Note: the PDK is modified. The flow below ran on IHP SG13G2 with a modified .lib file, in which the cells' delays, pin capacitances and power were randomly rescaled. The results are therefore not those of the original IHP SG13G2. The other PDK files (.lef, .gds, wire RC) are unchanged.

==> src/rtl/regfile_pkg.sv <==
// Shared constants and helpers for the scoreboarded register file.
package regfile_pkg;

    localparam int DEFAULT_WIDTH = 32;
    localparam int DEFAULT_DEPTH = 32;

    // Ceiling log2, usable in parameter expressions.
    function automatic int clog2(input int value);
        int result;
        result = 0;
        for (int i = 0; i < 31; i++) begin
            if ((1 << i) < value) begin
                result = i + 1;
            end
        end
        return result;
    endfunction

endpackage

==> src/rtl/regfile_scoreboard.sv <==
// Busy-bit scoreboard: tracks registers with a pending producer, accepts
// reserves, and keeps a running count of busy registers.
module regfile_scoreboard
    import regfile_pkg::*;
#(
    parameter int DEPTH = DEFAULT_DEPTH,
    parameter int AW    = clog2(DEFAULT_DEPTH)
) (
    input  logic          clock,
    input  logic          ctrl_reset,
    input  logic          wr_accept,
    input  logic [AW-1:0] wr_addr,
    input  logic          rsv_req,
    input  logic [AW-1:0] rsv_addr,
    input  logic [AW-1:0] rd_addr_a,
    input  logic [AW-1:0] rd_addr_b,
    output logic          reserve_ok,
    output logic          busy_a,
    output logic          busy_b,
    output logic [AW:0]   busy_count
);

    logic [DEPTH-1:0] busy_q;
    logic [DEPTH-1:0] busy_d;
    logic [DEPTH-1:0] set_vec;
    logic [DEPTH-1:0] clr_vec;
    logic [AW:0]      count_q;
    logic [AW:0]      count_d;
    logic             rsv_ok;
    logic             wr_clear;

    assign rsv_ok   = rsv_req && !ctrl_reset && (rsv_addr != '0) && !busy_q[rsv_addr];
    assign wr_clear = wr_accept && busy_q[wr_addr];

    // Register 0 never carries a busy bit.
    assign set_vec[0] = 1'b0;
    assign clr_vec[0] = 1'b1;

    generate
        for (genvar gi = 1; gi < DEPTH; gi++) begin : g_bits
            assign set_vec[gi] = rsv_ok && (rsv_addr == AW'(gi));
            assign clr_vec[gi] = wr_clear && (wr_addr == AW'(gi));
        end
    endgenerate

    always_comb begin
        busy_d  = (busy_q & ~clr_vec) | set_vec;
        count_d = count_q;
        case ({rsv_ok, wr_clear})
            2'b10:   count_d = count_q + {{AW{1'b0}}, 1'b1};
            2'b01:   count_d = count_q - {{AW{1'b0}}, 1'b1};
            default: count_d = count_q;
        endcase
    end

    always_ff @(posedge clock or posedge ctrl_reset) begin
        if (ctrl_reset) begin
            busy_q  <= '0;
            count_q <= '0;
        end else begin
            busy_q  <= busy_d;
            count_q <= count_d;
        end
    end

    assign reserve_ok = rsv_ok;
    assign busy_a     = busy_q[rd_addr_a];
    assign busy_b     = busy_q[rd_addr_b];
    assign busy_count = count_q;

endmodule

==> src/rtl/regfile_sb.sv <==
// Two-read, one-write register file with a reservation scoreboard.
// Optional write-to-read forwarding is enabled by defining REGFILE_SB_BYPASS_EN.
module regfile_sb
    import regfile_pkg::*;
#(
    parameter int WIDTH = DEFAULT_WIDTH,
    parameter int DEPTH = DEFAULT_DEPTH,
    parameter int AW    = clog2(DEPTH)
) (
    input  logic             clock,
    input  logic             ctrl_reset,
    input  logic             ctrl_writeEnable,
    input  logic [AW-1:0]    ctrl_writeReg,
    input  logic [WIDTH-1:0] data_writeReg,
    input  logic [AW-1:0]    ctrl_readRegA,
    input  logic [AW-1:0]    ctrl_readRegB,
    output logic [WIDTH-1:0] data_readRegA,
    output logic [WIDTH-1:0] data_readRegB,
    input  logic             ctrl_reserve,
    input  logic [AW-1:0]    ctrl_reserveReg,
    output logic             reserve_ok,
    output logic             busy_A,
    output logic             busy_B,
    output logic [AW:0]      busy_count
);

    logic [WIDTH-1:0] regs_q [DEPTH];
    logic [WIDTH-1:0] regs_d [DEPTH];
    logic             wr_accept;

    logic [AW-1:0]    rd_addr  [2];
    logic [WIDTH-1:0] rd_data  [2];
    logic             rd_busy_stored [2];
    logic             rd_busy  [2];
    logic             rd_hit   [2];

    assign wr_accept = ctrl_writeEnable && (ctrl_writeReg != '0);

    always_comb begin
        regs_d = regs_q;
        if (wr_accept) begin
            regs_d[ctrl_writeReg] = data_writeReg;
        end
        regs_d[0] = '0;
    end

    always_ff @(posedge clock or posedge ctrl_reset) begin
        if (ctrl_reset) begin
            for (int i = 0; i < DEPTH; i++) begin
                regs_q[i] <= '0;
            end
        end else begin
            regs_q <= regs_d;
        end
    end

    regfile_scoreboard #(
        .DEPTH (DEPTH),
        .AW    (AW)
    ) u_scoreboard (
        .clock      (clock),
        .ctrl_reset (ctrl_reset),
        .wr_accept  (wr_accept),
        .wr_addr    (ctrl_writeReg),
        .rsv_req    (ctrl_reserve),
        .rsv_addr   (ctrl_reserveReg),
        .rd_addr_a  (ctrl_readRegA),
        .rd_addr_b  (ctrl_readRegB),
        .reserve_ok (reserve_ok),
        .busy_a     (rd_busy_stored[0]),
        .busy_b     (rd_busy_stored[1]),
        .busy_count (busy_count)
    );

    assign rd_addr[0] = ctrl_readRegA;
    assign rd_addr[1] = ctrl_readRegB;

    generate
        for (genvar gi = 0; gi < 2; gi++) begin : g_read
`ifdef REGFILE_SB_BYPASS_EN
            // Forwarding is suppressed during reset so every output reads zero.
            assign rd_hit[gi] = wr_accept && !ctrl_reset && (rd_addr[gi] == ctrl_writeReg);
`else
            assign rd_hit[gi] = 1'b0;
`endif
            assign rd_data[gi] = rd_hit[gi] ? data_writeReg : regs_q[rd_addr[gi]];
            assign rd_busy[gi] = rd_hit[gi] ? 1'b0 : rd_busy_stored[gi];
        end
    endgenerate

    assign data_readRegA = rd_data[0];
    assign data_readRegB = rd_data[1];
    assign busy_A        = rd_busy[0];
    assign busy_B        = rd_busy[1];

endmodule

==> config.mk <==
export PLATFORM = ihp-sg13g2
export DESIGN_NAME = regfile_sb
export DESIGN_NICKNAME = d
export VERILOG_FILES = /design/src/rtl/regfile_pkg.sv /design/src/rtl/regfile_scoreboard.sv /design/src/rtl/regfile_sb.sv
export SDC_FILE = /design/constraint.sdc
export NUM_CORES = 2
export LEC_CHECK = 0
export ABC_AREA = 1
export ABC_CLOCK_PERIOD_IN_PS = 37500
export BUFFER_PORTS_ARGS = -buffer_cell sg13g2_buf_1
export CAP_MARGIN = 20
export CELL_PAD_IN_SITES_DETAIL_PLACEMENT = 0
export CELL_PAD_IN_SITES_GLOBAL_PLACEMENT = 1
export CORE_ASPECT_RATIO = 1.2
export CORE_MARGIN = 18
export CORE_UTILIZATION = 53
export CTS_CLUSTER_DIAMETER = 50
export DETAILED_ROUTE_END_ITERATION = 12
export GPL_ROUTABILITY_DRIVEN = 0
export LIB_FILES = /design/modified/sg13g2_stdcell_typ_1p20V_25C.lib
export MAX_ROUTING_LAYER = Metal4
export PLACE_DENSITY_LB_ADDON = 0.1
export SLEW_MARGIN = 20
export SYNTH_ARGS = -nofsm -noshare
export SYNTH_HDL_FRONTEND = slang
export SYNTH_SLANG_ARGS = --single-unit
==> constraint.sdc <==
create_clock -name clock -period 37.5 [get_ports clock]
set_clock_uncertainty 0.05 [all_clocks]
set_input_delay 3.75 -clock clock [delete_from_list [all_inputs] [get_ports clock]]
set_output_delay 3.75 -clock clock [all_outputs]
set_load 0.02 [all_outputs]
==> ihp-sg13g2_excerpts/config.mk <==
# Excerpt of ihp-sg13g2/config.mk
# A value set with ?= is a default, which the design's own settings replace.
export DONT_USE_CELLS += \
sg13g2_lgcp_1 \
sg13g2_sighold \
sg13g2_slgcp_1 \
sg13g2_dfrbp_2
export IO_PLACER_V ?= Metal2
export IO_PLACER_H ?= Metal3
export CORE_MARGIN ?= 17.5
export PLACE_DENSITY ?= 0.65
export MIN_ROUTING_LAYER    ?= Metal2
export MAX_ROUTING_LAYER    ?= Metal5
==> ihp-sg13g2_excerpts/tech.lef <==
# Excerpt of ihp-sg13g2/lef/sg13g2_tech.lef
LAYER Metal1
  TYPE ROUTING ;
  DIRECTION HORIZONTAL ;
  PITCH 0.42 ;
  WIDTH 0.16 ;
END Metal1
LAYER Metal2
  TYPE ROUTING ;
  DIRECTION VERTICAL ;
  PITCH 0.48 ;
  WIDTH 0.20 ;
END Metal2
LAYER Metal3
  TYPE ROUTING ;
  DIRECTION HORIZONTAL ;
  PITCH 0.42 ;
  WIDTH 0.20 ;
END Metal3
LAYER Metal4
  TYPE ROUTING ;
  DIRECTION VERTICAL ;
  PITCH 0.48 ;
  WIDTH 0.20 ;
END Metal4
LAYER Metal5
  TYPE ROUTING ;
  DIRECTION HORIZONTAL ;
  PITCH 0.42 ;
  WIDTH 0.20 ;
END Metal5
# Excerpt of ihp-sg13g2/lef/sg13g2_stdcell.lef
SITE CoreSite
  CLASS CORE ;
  SIZE 0.48 BY 3.78 ;
END CoreSite
==> ihp-sg13g2_excerpts/setRC.tcl <==
# Excerpt of ihp-sg13g2/setRC.tcl
# kohm/um and pF/um, for estimates until the routed wires are extracted.
set_layer_rc -layer Metal2 -resistance 2.53519E-03 -capacitance 1.69121E-04
set_layer_rc -layer Metal3 -resistance 1.54329E-03 -capacitance 1.82832E-04
set_layer_rc -layer Metal4 -resistance 6.31424E-04 -capacitance 1.66454E-04
set_layer_rc -layer Metal5 -resistance 6.84051E-04 -capacitance 8.57431E-05
set_wire_rc -signal -resistance 2.07259E-03 -capacitance 1.73072E-04
set_wire_rc -clock -resistance 2.48603E-03 -capacitance 1.44812E-04
==> ihp-sg13g2_excerpts/modified/cells.lib <==
/* modified .lib: these are not the original PDK's values */
/* An excerpt, not the whole library; the values are the modified ones that the flow read. It holds,
   for a selection of cell families, the type with the most total area after synthesis. It also
   covers part of the worst setup path after synthesis. Some of that path's arcs have their delay
   table, with only the index points near the path's slews and loads. Of an arc's conditions, only
   those that set its delay on the path are kept. Further tables are examples, with their first few
   index points only. Everything else is left out. */
/* /design/modified/sg13g2_stdcell_typ_1p20V_25C.lib (modified) */
library (sg13g2_stdcell_typ_1p20V_25C) {
  delay_model : table_lookup;
  capacitive_load_unit (1,pf);
  leakage_power_unit : "1pW";
  time_unit : "1ns";
  voltage_unit : "1V";
  nom_voltage : 1.2;
  power_lut_template (POWER_7x7ds1) {
    variable_1 : input_transition_time;
    variable_2 : total_output_net_capacitance;
  }
  lu_table_template (TIMING_DELAY_7x7ds1) {
    variable_1 : input_net_transition;
    variable_2 : total_output_net_capacitance;
  }
  power_lut_template (passive_POWER_7x1ds1) {
    variable_1 : input_transition_time;
  }
  cell (sg13g2_a21oi_1) {
    area : 9.072;
    cell_leakage_power : 124.78;
    pin (Y) {
      direction : "output";
      function : "!((A1*A2)+B1)";
      timing () {
        related_pin : "B1";
        timing_sense : negative_unate;
        timing_type : combinational;
        when : "(A1 * !A2)";
        cell_rise (TIMING_DELAY_7x7ds1) {
          index_1 ("0.0186, 0.0966");
          index_2 ("0.001, 0.0234");
          values ( \
            "0.0491195, 0.197449", \
            "0.0793364, 0.236562" \
          );
        }
      }
    }
    pin (A1) {
      direction : "input";
      capacitance : 0.00298378;
      rise_capacitance : 0.00295606;
      fall_capacitance : 0.0030115;
    }
    pin (A2) {
      direction : "input";
      capacitance : 0.003019;
      rise_capacitance : 0.00306486;
      fall_capacitance : 0.00297313;
    }
    pin (B1) {
      direction : "input";
      capacitance : 0.00284951;
      rise_capacitance : 0.00291931;
      fall_capacitance : 0.00277971;
    }
  }
  cell (sg13g2_and3_1) {
    area : 12.7008;
    cell_leakage_power : 174.528;
    pin (X) {
      direction : "output";
      function : "(A*B*C)";
      timing () {
        related_pin : "A";
        timing_sense : positive_unate;
        timing_type : combinational;
        cell_rise (TIMING_DELAY_7x7ds1) {
          index_1 ("0.0186, 0.0966, 0.174");
          index_2 ("0.001, 0.0234, 0.039");
          values ( \
            "0.0881024, 0.162198, 0.205282", \
            "0.119266, 0.193862, 0.237228", \
            "0.141952, 0.218052, 0.261439" \
          );
        }
      }
    }
    pin (A) {
      direction : "input";
      capacitance : 0.00228215;
      rise_capacitance : 0.00227574;
      fall_capacitance : 0.00228855;
    }
    pin (B) {
      direction : "input";
      capacitance : 0.00226297;
      rise_capacitance : 0.00230088;
      fall_capacitance : 0.00222506;
    }
    pin (C) {
      direction : "input";
      capacitance : 0.00227023;
      rise_capacitance : 0.00231895;
      fall_capacitance : 0.00222151;
    }
  }
  cell (sg13g2_buf_1) {
    area : 7.2576;
    cell_leakage_power : 143.412;
    pin (X) {
      direction : "output";
      function : "A";
      timing () {
        related_pin : "A";
        timing_sense : positive_unate;
        timing_type : combinational;
        cell_fall (TIMING_DELAY_7x7ds1) {
          index_1 ("0.0186, 0.0966");
          index_2 ("0.0234, 0.039");
          values ( \
            "0.0798393, 0.105653", \
            "0.105181, 0.131043" \
          );
        }
      }
    }
    pin (A) {
      direction : "input";
      capacitance : 0.00264817;
      rise_capacitance : 0.00268249;
      fall_capacitance : 0.00261384;
    }
  }
  cell (sg13g2_dfrbpq_1) {
    area : 48.9888;
    cell_leakage_power : 633.04;
    pin (Q) {
      direction : "output";
      function : "IQ";
      timing () {
        related_pin : "CLK";
        timing_sense : non_unate;
        timing_type : rising_edge;
        cell_rise (TIMING_DELAY_7x7ds1) {
          index_1 ("0.0186, 0.0966, 0.174");
          index_2 ("0.001, 0.0234, 0.039");
          values ( \
            "0.198516, 0.281376, 0.336387", \
            "0.246231, 0.329822, 0.38498", \
            "0.278831, 0.362268, 0.417412" \
          );
        }
      }
    }
    pin (CLK) {
      direction : "input";
      capacitance : 0.00238192;
      rise_capacitance : 0.00255364;
      fall_capacitance : 0.00218159;
      internal_power () {
        rise_power (passive_POWER_7x1ds1) {
          index_1 ("0.0186, 0.0966, 0.174");
          values ( \
            "0.00784323, 0.00756895, 0.0075877" \
          );
        }
      }
    }
    pin (D) {
      direction : "input";
      capacitance : 0.00122087;
      rise_capacitance : 0.0012122;
      fall_capacitance : 0.00122956;
    }
    pin (RESET_B) {
      direction : "input";
      capacitance : 0.00437453;
      rise_capacitance : 0.00438307;
      fall_capacitance : 0.00436741;
    }
    ff (IQ,IQN) {
      clear : "RESET_B'";
      clocked_on : "CLK";
      next_state : "D";
    }
  }
  cell (sg13g2_inv_1) {
    area : 5.4432;
    cell_leakage_power : 88.2045;
    pin (Y) {
      direction : "output";
      function : "!(A)";
      timing () {
        related_pin : "A";
        timing_sense : negative_unate;
        timing_type : combinational;
        cell_fall (TIMING_DELAY_7x7ds1) {
          index_1 ("0.0186, 0.0966");
          index_2 ("0.001, 0.0234");
          values ( \
            "0.019685, 0.0714267", \
            "0.0392874, 0.116671" \
          );
        }
      }
    }
    pin (A) {
      direction : "input";
      capacitance : 0.00252336;
      rise_capacitance : 0.0025689;
      fall_capacitance : 0.00247782;
    }
  }
  cell (sg13g2_mux2_1) {
    area : 18.144;
    cell_leakage_power : 339.948;
    pin (X) {
      direction : "output";
      function : "(!S*A0)+(S*A1)";
      timing () {
        related_pin : "A0";
        timing_sense : positive_unate;
        timing_type : combinational;
        cell_rise (TIMING_DELAY_7x7ds1) {
          index_1 ("0.0186, 0.0966, 0.174");
          index_2 ("0.001, 0.0234");
          values ( \
            "0.0692086, 0.131073", \
            "0.100319, 0.162475", \
            "0.121489, 0.184428" \
          );
        }
      }
    }
    pin (A0) {
      direction : "input";
      capacitance : 0.00261372;
      rise_capacitance : 0.00265363;
      fall_capacitance : 0.0025738;
    }
    pin (A1) {
      direction : "input";
      capacitance : 0.00271153;
      rise_capacitance : 0.00275129;
      fall_capacitance : 0.00267178;
    }
    pin (S) {
      direction : "input";
      capacitance : 0.00474729;
      rise_capacitance : 0.00479079;
      fall_capacitance : 0.00470379;
    }
  }
  cell (sg13g2_nand2_1) {
    area : 7.2576;
    cell_leakage_power : 87.7452;
    pin (Y) {
      direction : "output";
      function : "!(A*B)";
      internal_power () {
        related_pin : "B";
        rise_power (POWER_7x7ds1) {
          index_1 ("0.0186, 0.0966");
          index_2 ("0.001, 0.0234");
          values ( \
            "0.00166879, 0.00179501", \
            "0.00153828, 0.00167855" \
          );
        }
      }
    }
    pin (A) {
      direction : "input";
      capacitance : 0.00227988;
      rise_capacitance : 0.00231284;
      fall_capacitance : 0.00224693;
    }
    pin (B) {
      direction : "input";
      capacitance : 0.00235271;
      rise_capacitance : 0.00244586;
      fall_capacitance : 0.00225956;
    }
  }
  cell (sg13g2_nand3_1) {
    area : 9.072;
    pin (Y) {
      direction : "output";
      function : "!(A*B*C)";
      timing () {
        related_pin : "C";
        timing_sense : negative_unate;
        timing_type : combinational;
        cell_rise (TIMING_DELAY_7x7ds1) {
          index_1 ("0.0186, 0.0966, 0.174");
          index_2 ("0.001, 0.0234");
          values ( \
            "0.0263647, 0.080551", \
            "0.051873, 0.117257", \
            "0.0665949, 0.147166" \
          );
        }
      }
    }
    pin (A) {
      direction : "input";
      capacitance : 0.00227502;
      rise_capacitance : 0.00230343;
      fall_capacitance : 0.0022466;
    }
    pin (B) {
      direction : "input";
      capacitance : 0.0023775;
      rise_capacitance : 0.00246078;
      fall_capacitance : 0.00229422;
    }
    pin (C) {
      direction : "input";
      capacitance : 0.00235354;
      rise_capacitance : 0.0024492;
      fall_capacitance : 0.00225789;
    }
  }
  cell (sg13g2_nor2_1) {
    area : 7.2576;
    cell_leakage_power : 104.484;
    pin (Y) {
      direction : "output";
      function : "!(A+B)";
      timing () {
        related_pin : "B";
        timing_sense : negative_unate;
        timing_type : combinational;
        cell_rise (TIMING_DELAY_7x7ds1) {
          index_1 ("0.0186, 0.0966");
          index_2 ("0.001, 0.0234");
          values ( \
            "0.0357981, 0.169563", \
            "0.0589015, 0.20522" \
          );
        }
      }
    }
    pin (A) {
      direction : "input";
      capacitance : 0.00325353;
      rise_capacitance : 0.00322303;
      fall_capacitance : 0.00328402;
    }
    pin (B) {
      direction : "input";
      capacitance : 0.00312339;
      rise_capacitance : 0.00320226;
      fall_capacitance : 0.00304451;
    }
  }
  cell (sg13g2_o21ai_1) {
    area : 9.072;
    cell_leakage_power : 220.354;
    pin (Y) {
      direction : "output";
      function : "!((A1+A2)*B1)";
      timing () {
        related_pin : "B1";
        timing_sense : negative_unate;
        timing_type : combinational;
        when : "(!A1 * A2)";
        cell_fall (TIMING_DELAY_7x7ds1) {
          index_1 ("0.0186, 0.0966, 0.174");
          index_2 ("0.001, 0.0234");
          values ( \
            "0.0259526, 0.106608", \
            "0.0436209, 0.140169", \
            "0.053003, 0.168859" \
          );
        }
      }
      internal_power () {
        related_pin : "B1";
        rise_power (POWER_7x7ds1) {
          index_1 ("0.0186, 0.0966, 0.174");
          index_2 ("0.001, 0.0234, 0.039");
          values ( \
            "0.000897593, 0.00116979, 0.00116575", \
            "0.000816306, 0.00104469, 0.00106534", \
            "0.000894894, 0.000968022, 0.00104029" \
          );
        }
      }
    }
    pin (A1) {
      direction : "input";
      capacitance : 0.00313554;
      rise_capacitance : 0.00322169;
      fall_capacitance : 0.0030494;
    }
    pin (A2) {
      direction : "input";
      capacitance : 0.00310676;
      rise_capacitance : 0.00328061;
      fall_capacitance : 0.0029329;
    }
    pin (B1) {
      direction : "input";
      capacitance : 0.00298496;
      rise_capacitance : 0.00306865;
      fall_capacitance : 0.00290127;
    }
  }
  cell (sg13g2_xor2_1) {
    area : 14.5152;
    cell_leakage_power : 229.173;
    pin (X) {
      direction : "output";
      function : "(A^B)";
      timing () {
        related_pin : "A";
        timing_sense : non_unate;
        timing_type : combinational;
        cell_rise (TIMING_DELAY_7x7ds1) {
          index_1 ("0.0186, 0.0966");
          index_2 ("0.001, 0.0234");
          values ( \
            "0.0645988, 0.209734", \
            "0.0960736, 0.246144" \
          );
        }
      }
    }
    pin (A) {
      direction : "input";
      capacitance : 0.00666451;
      rise_capacitance : 0.00674383;
      fall_capacitance : 0.00658518;
    }
    pin (B) {
      direction : "input";
      capacitance : 0.00595731;
      rise_capacitance : 0.00605145;
      fall_capacitance : 0.00586316;
    }
  }
}
Results with the modified .lib:
### Word level (Yosys, flattened, before mapping)

Cells that the tools add are included.

* bits in registers: 1030
* input bits: 56
* logic and storage cells: 204

* add/sub/neg operators: 2
* $lt $le $gt $ge: 8
* eq/ne operators: 64
* mux-type cells: 18
* bitwise logic cells: 6
* reduce and logical (&&, ||, !) cells: 73

Operator list (count)
* 1024-bit bitwise mux: 1
* 32-bit binary-select mux with 5-bit select: 2
* 32-bit demux with 5-bit select: 1
* 5-bit equality test, second input constant: 32
* 32-bit 2-to-1 mux: 5
* 5-bit by 4-bit equality test with 1-bit output, second input constant: 16
* 1-bit logical AND: 68
* 5-bit by 3-bit equality test with 1-bit output, second input constant: 8
* 32-bit bitwise AND: 1
* 32-bit inverter: 1
* 32-bit bitwise OR: 1
* 5-bit by 6-bit less-than comparator with 1-bit output, second input constant: 4
* 1-bit binary-select mux with 5-bit select: 4
* 5-bit by 2-bit equality test with 1-bit output, second input constant: 4
* 6-bit greater-or-equal comparator, second input constant: 3
* 5-bit inverter with 6-bit output: 3
* 6-bit one-hot mux with 2 select lines: 1
* 5-bit by 1-bit equality test with 1-bit output, second input constant: 2
* 5-bit nonzero test: 2
* 6-bit by 1-bit adder with 6-bit output, second input constant: 1
* 6-bit by 1-bit less-than comparator with 1-bit output, second input constant: 1
* 6-bit by 1-bit subtractor with 6-bit output, second input constant: 1
* 1-bit 2-to-1 mux: 4
* 2-bit by 1-bit equality test with 1-bit output, second input constant: 1
* other kinds (3): 4

### Depth between registers and ports, before layout

* depth in word-level cells: 7
* gate-level depth with buffers: 26
* mapped depth without buffers: 21

### Modules after synthesis

A second synthesis with hierarchy kept.

* cells, all modules: 9151
* area, all modules: 119543.6 sq um

By module, submodules not included
* regfile_sb: instances 1, cells an instance 8624, area each 113606.8 sq um, seq. area each 48596.9 sq um
* regfile_scoreboard: instances 1, cells an instance 527, area each 5936.7 sq um, seq. area each 1812.6 sq um

### Worst setup path after synthesis

Ideal clock, no wire load.

* path type: input-to-output
* from: in ctrl_readRegB[0]
* to: out data_readRegB[19]
* arrival time: 4.634 ns
* required time: 33.700 ns
* setup slack: 29.066 ns
* stages on the path: 13
* buffers on the path: 5
* path through: buf_1 inv_1 buf_2 nor2_1 buf_1 inv_1 buf_2 buf_1 a21oi_1 o21ai_1 nand3_1 o21ai_1 o21ai_1

* cells in the longest elaborated chain, start to end: 4

Ends and longest elaborated chain
* start: declaration: line regfile_sb.sv:16 `input logic [AW-1:0] ctrl_readRegB,`
* 5-bit inverter with 6-bit output (implied by the code): line regfile_sb.sv:86 `assign rd_data[gi] = rd_hit[gi] ? data_writeReg : regs_q[rd_addr[gi]];`
* 32-bit binary-select mux with 5-bit select: line regfile_sb.sv:86
* 32-bit 2-to-1 mux (implied by the code) (2 in series): line regfile_sb.sv:86
* end: declaration: line regfile_sb.sv:18 `output logic [WIDTH-1:0] data_readRegB,`

No other way between the ends. The select of a mux whose other input is x is not followed.

### Worst setup path in the final report

* from: in ctrl_readRegA[0]
* to: out data_readRegA[13]

* cells in the longest elaborated chain, start to end: 4

Ends and longest elaborated chain
* start: declaration: line regfile_sb.sv:15 `input logic [AW-1:0] ctrl_readRegA,`
* 5-bit inverter with 6-bit output (implied by the code): line regfile_sb.sv:86
* 32-bit binary-select mux with 5-bit select: line regfile_sb.sv:86
* 32-bit 2-to-1 mux (implied by the code) (2 in series): line regfile_sb.sv:86
* end: declaration: line regfile_sb.sv:17 `output logic [WIDTH-1:0] data_readRegA,`

No other way between the ends. The select of a mux whose other input is x is not followed.

### The excerpt's cells in the synthesized netlist

Instances and area
* dfrbpq_1: count 1029, total area 50409.5 sq um
* o21ai_1: count 2035, total area 18461.5 sq um
* nand2_1: count 1902, total area 13804.0 sq um
* buf_1: count 668, total area 4848.1 sq um
* nand3_1: count 497, total area 4508.8 sq um
* a21oi_1: count 456, total area 4136.8 sq um
* inv_1: count 509, total area 2770.6 sq um
* nor2_1: count 155, total area 1124.9 sq um
* mux2_1: count 15, total area 272.2 sq um
* xor2_1: count 3, total area 43.5 sq um
* and3_1: count 2, total area 25.4 sq um
* types not in the excerpt (20): count 629, total area 7157.8 sq um
* all cells: count 7900, total area 107563.0 sq um

### Cell delays on the worst setup path before layout

Ideal clock, no wire load.

* path type: input-to-output
* input arrival: 3.7500 ns

Arcs
* buf_1: pins A -> X, edges rise -> rise, input transition 0.0000 ns, fanout 6, load 0.0168 pF, cell delay 0.0650 ns
* inv_1: pins A -> Y, edges rise -> fall, input transition 0.0570 ns, fanout 1, load 0.0030 pF, cell delay 0.0351 ns
* buf_2: pins A -> X, edges fall -> fall, input transition 0.0232 ns, fanout 7, load 0.0191 pF, cell delay 0.0648 ns
* nor2_1: pins B -> Y, edges fall -> rise, input transition 0.0311 ns, fanout 1, load 0.0027 pF, cell delay 0.0497 ns
* buf_1: pins A -> X, edges rise -> rise, input transition 0.0438 ns, fanout 9, load 0.0241 pF, cell delay 0.0949 ns
* inv_1: pins A -> Y, edges rise -> fall, input transition 0.0788 ns, fanout 1, load 0.0030 pF, cell delay 0.0413 ns
* buf_2: pins A -> X, edges fall -> fall, input transition 0.0272 ns, fanout 7, load 0.0188 pF, cell delay 0.0659 ns
* buf_1: pins A -> X, edges fall -> fall, input transition 0.0308 ns, fanout 10, load 0.0278 pF, cell delay 0.0911 ns
* a21oi_1: pins B1 -> Y, edges fall -> rise, input transition 0.0688 ns, fanout 1, load 0.0031 pF, cell delay 0.0828 ns
* o21ai_1: pins B1 -> Y, edges rise -> fall, input transition 0.0674 ns, fanout 1, load 0.0023 pF, cell delay 0.0421 ns
* nand3_1: pins C -> Y, edges fall -> rise, input transition 0.0324 ns, fanout 1, load 0.0033 pF, cell delay 0.0366 ns
* o21ai_1: pins A2 -> Y, edges rise -> fall, input transition 0.0300 ns, fanout 1, load 0.0029 pF, cell delay 0.0434 ns
* o21ai_1: pins A2 -> Y, edges fall -> rise, input transition 0.0388 ns, fanout 1, load 0.0200 pF, cell delay 0.1712 ns

* arrival time: 4.6337 ns
* required time: 33.7000 ns
* setup slack: 29.0663 ns

Results with the modified .lib:
==> results.py <==
metrics = {
    "yosys": {
        "synth_area_per_cell_sq_um": 13.62,
        "post_synth_inst_count": 7900,
        "post_synth_instance_area_sq_um": 107600,
        "post_synth_num_cell_types": 31,
        "synth_sequential_area_ratio_pct": 46.87,
        "ys_ff_latch": 1029,
        "synth-warning-count": 1,
        "synth_fp_nets": 7956,
    },
    "sta": {
        "final-max-slew-violation-count": 0,
        "setup_repair_after_global_routing_missed_its_margin": "no",
        "report.final.setup_viol": 0,
        "totalNegativeSetupSlack_ns": 0,
        "max_fanout_violation_count": 1,
        "final-hold-violation-count": 0,
        "max_slew_margin_pct": 75.31,
        "hold-worst-slack_ns": 0.2727,
        "max_clock_freq_ghz": 0.1041,
        "fin_crit_ns": 9.608,
        "max_slew.worst_pin.slew_ns": 0.6190,
        "finalCritPeriodShare_pct": 25.62,
    },
    "route": {
        "routed-via-count": 62330,
        "dr_wl_metal4_microns": 24200,
        "metal3WireLength_microns": 154100,
        "dr.pass1.iters": 6,
        "wire_length_per_cell_after_detailed_routing_microns": 37.21,
        "total_routed_wire_length_on_the_metal2_layer_microns": 148000,
        "detail_route.iter0.violations": 5092,
        "wl_microns": 326300,
        "drcViolationCount": 0,
        "vias_per_cell": 7.108,
        "detail-route-antenna-nets": 0,
    },
    "floorplan": {
        "core_region_area_sq_um": 201900,
        "rows": 130,
        "die_y_microns": 529.5,
        "number_of_i_o_pins": 129,
        "tapCellCount": 0,
        "die_area_sq_um": 236800,
        "start_util_pct": 53.27,
        "die_width_microns": 447.2,
    },
    "run_status": {
        "failed_checks": "fanout limit",
        "outcome": "finished with violations",
    },
    "placement": {
        "numPlacedInstances": 8469,
        "io_buffers": 128,
        "estimated_wirelength_of_the_detail_placed_design_microns": 249400,
    },
    "cts": {
        "post_cts_hold_buffer_count": 0,
        "clock_latency_ns": 0.32,
        "postCtsSetupBuffers": 0,
        "cts_inserted_buffers": 208,
        "clkTransAtPathRegs_ns": 0.02,
        "cts_tree": "done",
        "h-tree-depth": 5,
        "max-clock-path-buffers": 4,
        "post_cts_resize_count": 0,
        "cts_sinks": 1029,
        "clk_root_buffer_cell": "sg13g2_buf_16",
    },
    "worst_hold_path": {
        "hold-path-endpoint": "regs_q[829]",
        "worstHoldPathType": "reg -> reg",
        "hold_path_depth": 2,
        "timing.hold.worst.start": "regs_q[829]",
    },
    "final_layout": {
        "num-nets-final": 8735,
        "post_route_cells_drive_above_1_share_pct": 3.547,
        "syn_to_final_growth_pct": 13.21,
        "final-instance-count-excl-fill": 8768,
    },
    "grt": {
        "first_global_vias": 58650,
        "initial_antenna_violation_count": 1,
        "overflow_left_after_global_routing": 0,
        "grt_pass1_wl_microns": 470700,
        "pin_count_of_the_biggest_net_entering_global_routing": 17,
        "track_usage_pct": 23.87,
    },
    "worst_setup_path": {
        "r2r-end": "u_scoreboard.busy_count[5]",
        "critical_path_required_ns": 33.70,
        "crit_path_start_kind": "input port",
        "timing.critical_path.to_type": "primary output",
        "r2r_slack_ns": 35.82,
        "critical_path_arrival_ns": 5.81,
        "r2r-start": "u_scoreboard.busy_q[7]",
        "timing_worst_setup_path_type": "in -> out",
        "crit_fanout": 8,
        "timing.reg2reg.worst_path_depth": 19,
    },
    "pwr": {
        "total_leakage_power_nw": 6015,
        "power_density_nw_per_um2": 23.31,
        "irDropWorstVdd_uv": 916.9,
    },
    "job": {
        "number_of_maximum_capacitance_violations": 0,
    },
}
==> sequential cells by signal, summed over array words and instances, names as in the netlist <==
name	flops
u_scoreboard.busy_count	6
u_scoreboard.busy_q	31
regs_q	992
==> critical path, cell delays in order <==
cell and delay [ns]:
sg13g2_buf_1 0.07, sg13g2_inv_1 0.20, sg13g2_nor2_1 0.12, sg13g2_buf_1 0.23, sg13g2_buf_1 0.18, sg13g2_buf_1 0.22, sg13g2_buf_1 0.16, sg13g2_buf_1 0.15
sg13g2_buf_1 0.13, sg13g2_o21ai_1 0.06, sg13g2_o21ai_1 0.08, sg13g2_a21o_1 0.09, sg13g2_nand2_1 0.04, sg13g2_a21o_1 0.12, sg13g2_o21ai_1 0.07, sg13g2_buf_1 0.13
==> Yosys cell counts (all sizes together) <==
library cell | instances | area share (%)
o21ai | 2035 | 17
dfrbpq | 1029 | 47
mux2 | 15 | 0.25
a21o | 182 | 2.1
a22oi | 1 | 0.010
and3 | 2 | 0.024
nand2 | 1922 | 13
xor2 | 3 | 0.040
nand2b | 104 | 0.88
xnor2 | 2 | 0.027
nor2b | 8 | 0.067
nand3 | 497 | 4.2
nand3b | 12 | 0.14
nor2 | 164 | 1.1
nor3 | 4 | 0.040
inv | 520 | 2.7
a21oi | 456 | 3.8
buf | 772 | 5.6
a221oi | 23 | 0.31
nand4 | 148 | 1.5
and2 | 1 | 0.0084
==> how the worst max path moves through the flow <==
stage                                    to              from  slack, ns
final                     data_readRegA[13]  ctrl_readRegA[0]      27.89
after global routing      data_readRegA[24]  ctrl_readRegA[0]      27.73
after CTS                 data_readRegA[24]  ctrl_readRegA[0]      27.87
after detailed placement  data_readRegA[24]  ctrl_readRegA[0]      27.92
after global placement    data_readRegA[24]  ctrl_readRegA[0]      27.94
after floorplan                   regs_q[0]        ctrl_reset      18.13
==> power breakdown <==
part	internal, W	switching [W]
Combinational	0.000102	0.000245
Clock	0.000730	0.000413
Sequential	0.00125	0.0000943
==> metal layers <==
metal	vias up	part of all wire [%]	global-route usage (%)
Metal4	0	7.4	0.7210
Metal3	3129	47	29.12
Metal5	-	0	-
Metal1	28910	-	-
Metal2	30290	45	40.42
==> layout make-up <==
type,instances,area (sq um)
Antenna cell,1,5.443
Clock buffer,228,9928
Clock inverter,70,580.6
Fill cell,11030,80130
Inverter,520,2908
Multi-Input combinational cell,5579,48210
Sequential cell,1029,50410
Timing Repair Buffer,1341,9732
==> metrics by stage <==
step / setup slack, ns / power [W] / instance area, sq um / util (%)
2_1_floorplan: 18.13 / 0.001602 / 107600 / -
3_3_place_gp: 27.94 / 0.001670 / 111300 / 55.11
3_5_place_dp: 27.92 / 0.001681 / 111300 / 55.11
4_1_cts: 27.87 / 0.002815 / 121800 / 60.31
5_1_grt: 27.73 / 0.002929 / 121800 / 60.31
6_report: 27.89 / 0.002839 / 121800 / 60.31
==> cell families (layout without fill, tap and decap cells) <==
kind of cell | Yosys count | count (layout) | synth area share [%]
xor gates and xnor gates | 5 | 5 | 0.06747
AOI/OAI and AO/OA | 2697 | 2697 | 23.48
DFF | 1029 | 1029 | 46.87
other | 0 | 1 | 0
and+or+nand+nor | 2862 | 2862 | 21.02
buffers and inverters | 1292 | 2159 | 8.314
muxes | 15 | 15 | 0.2530
==> cells in the final DEF, fill, tap and decap left out, types with 104 or more instances in the layout <==
cell type        count
sg13g2_a21o_1      182
sg13g2_buf_1      1341
sg13g2_nand4_1     148
sg13g2_inv_1       537
sg13g2_buf_16      209
sg13g2_dfrbpq_1   1029
sg13g2_nand3_1     497
sg13g2_nor2_1      155
sg13g2_nand2_1    1902
sg13g2_nand2b_1    104
sg13g2_o21ai_1    2035
sg13g2_a21oi_1     456
(Power assumes the default switching activity.)
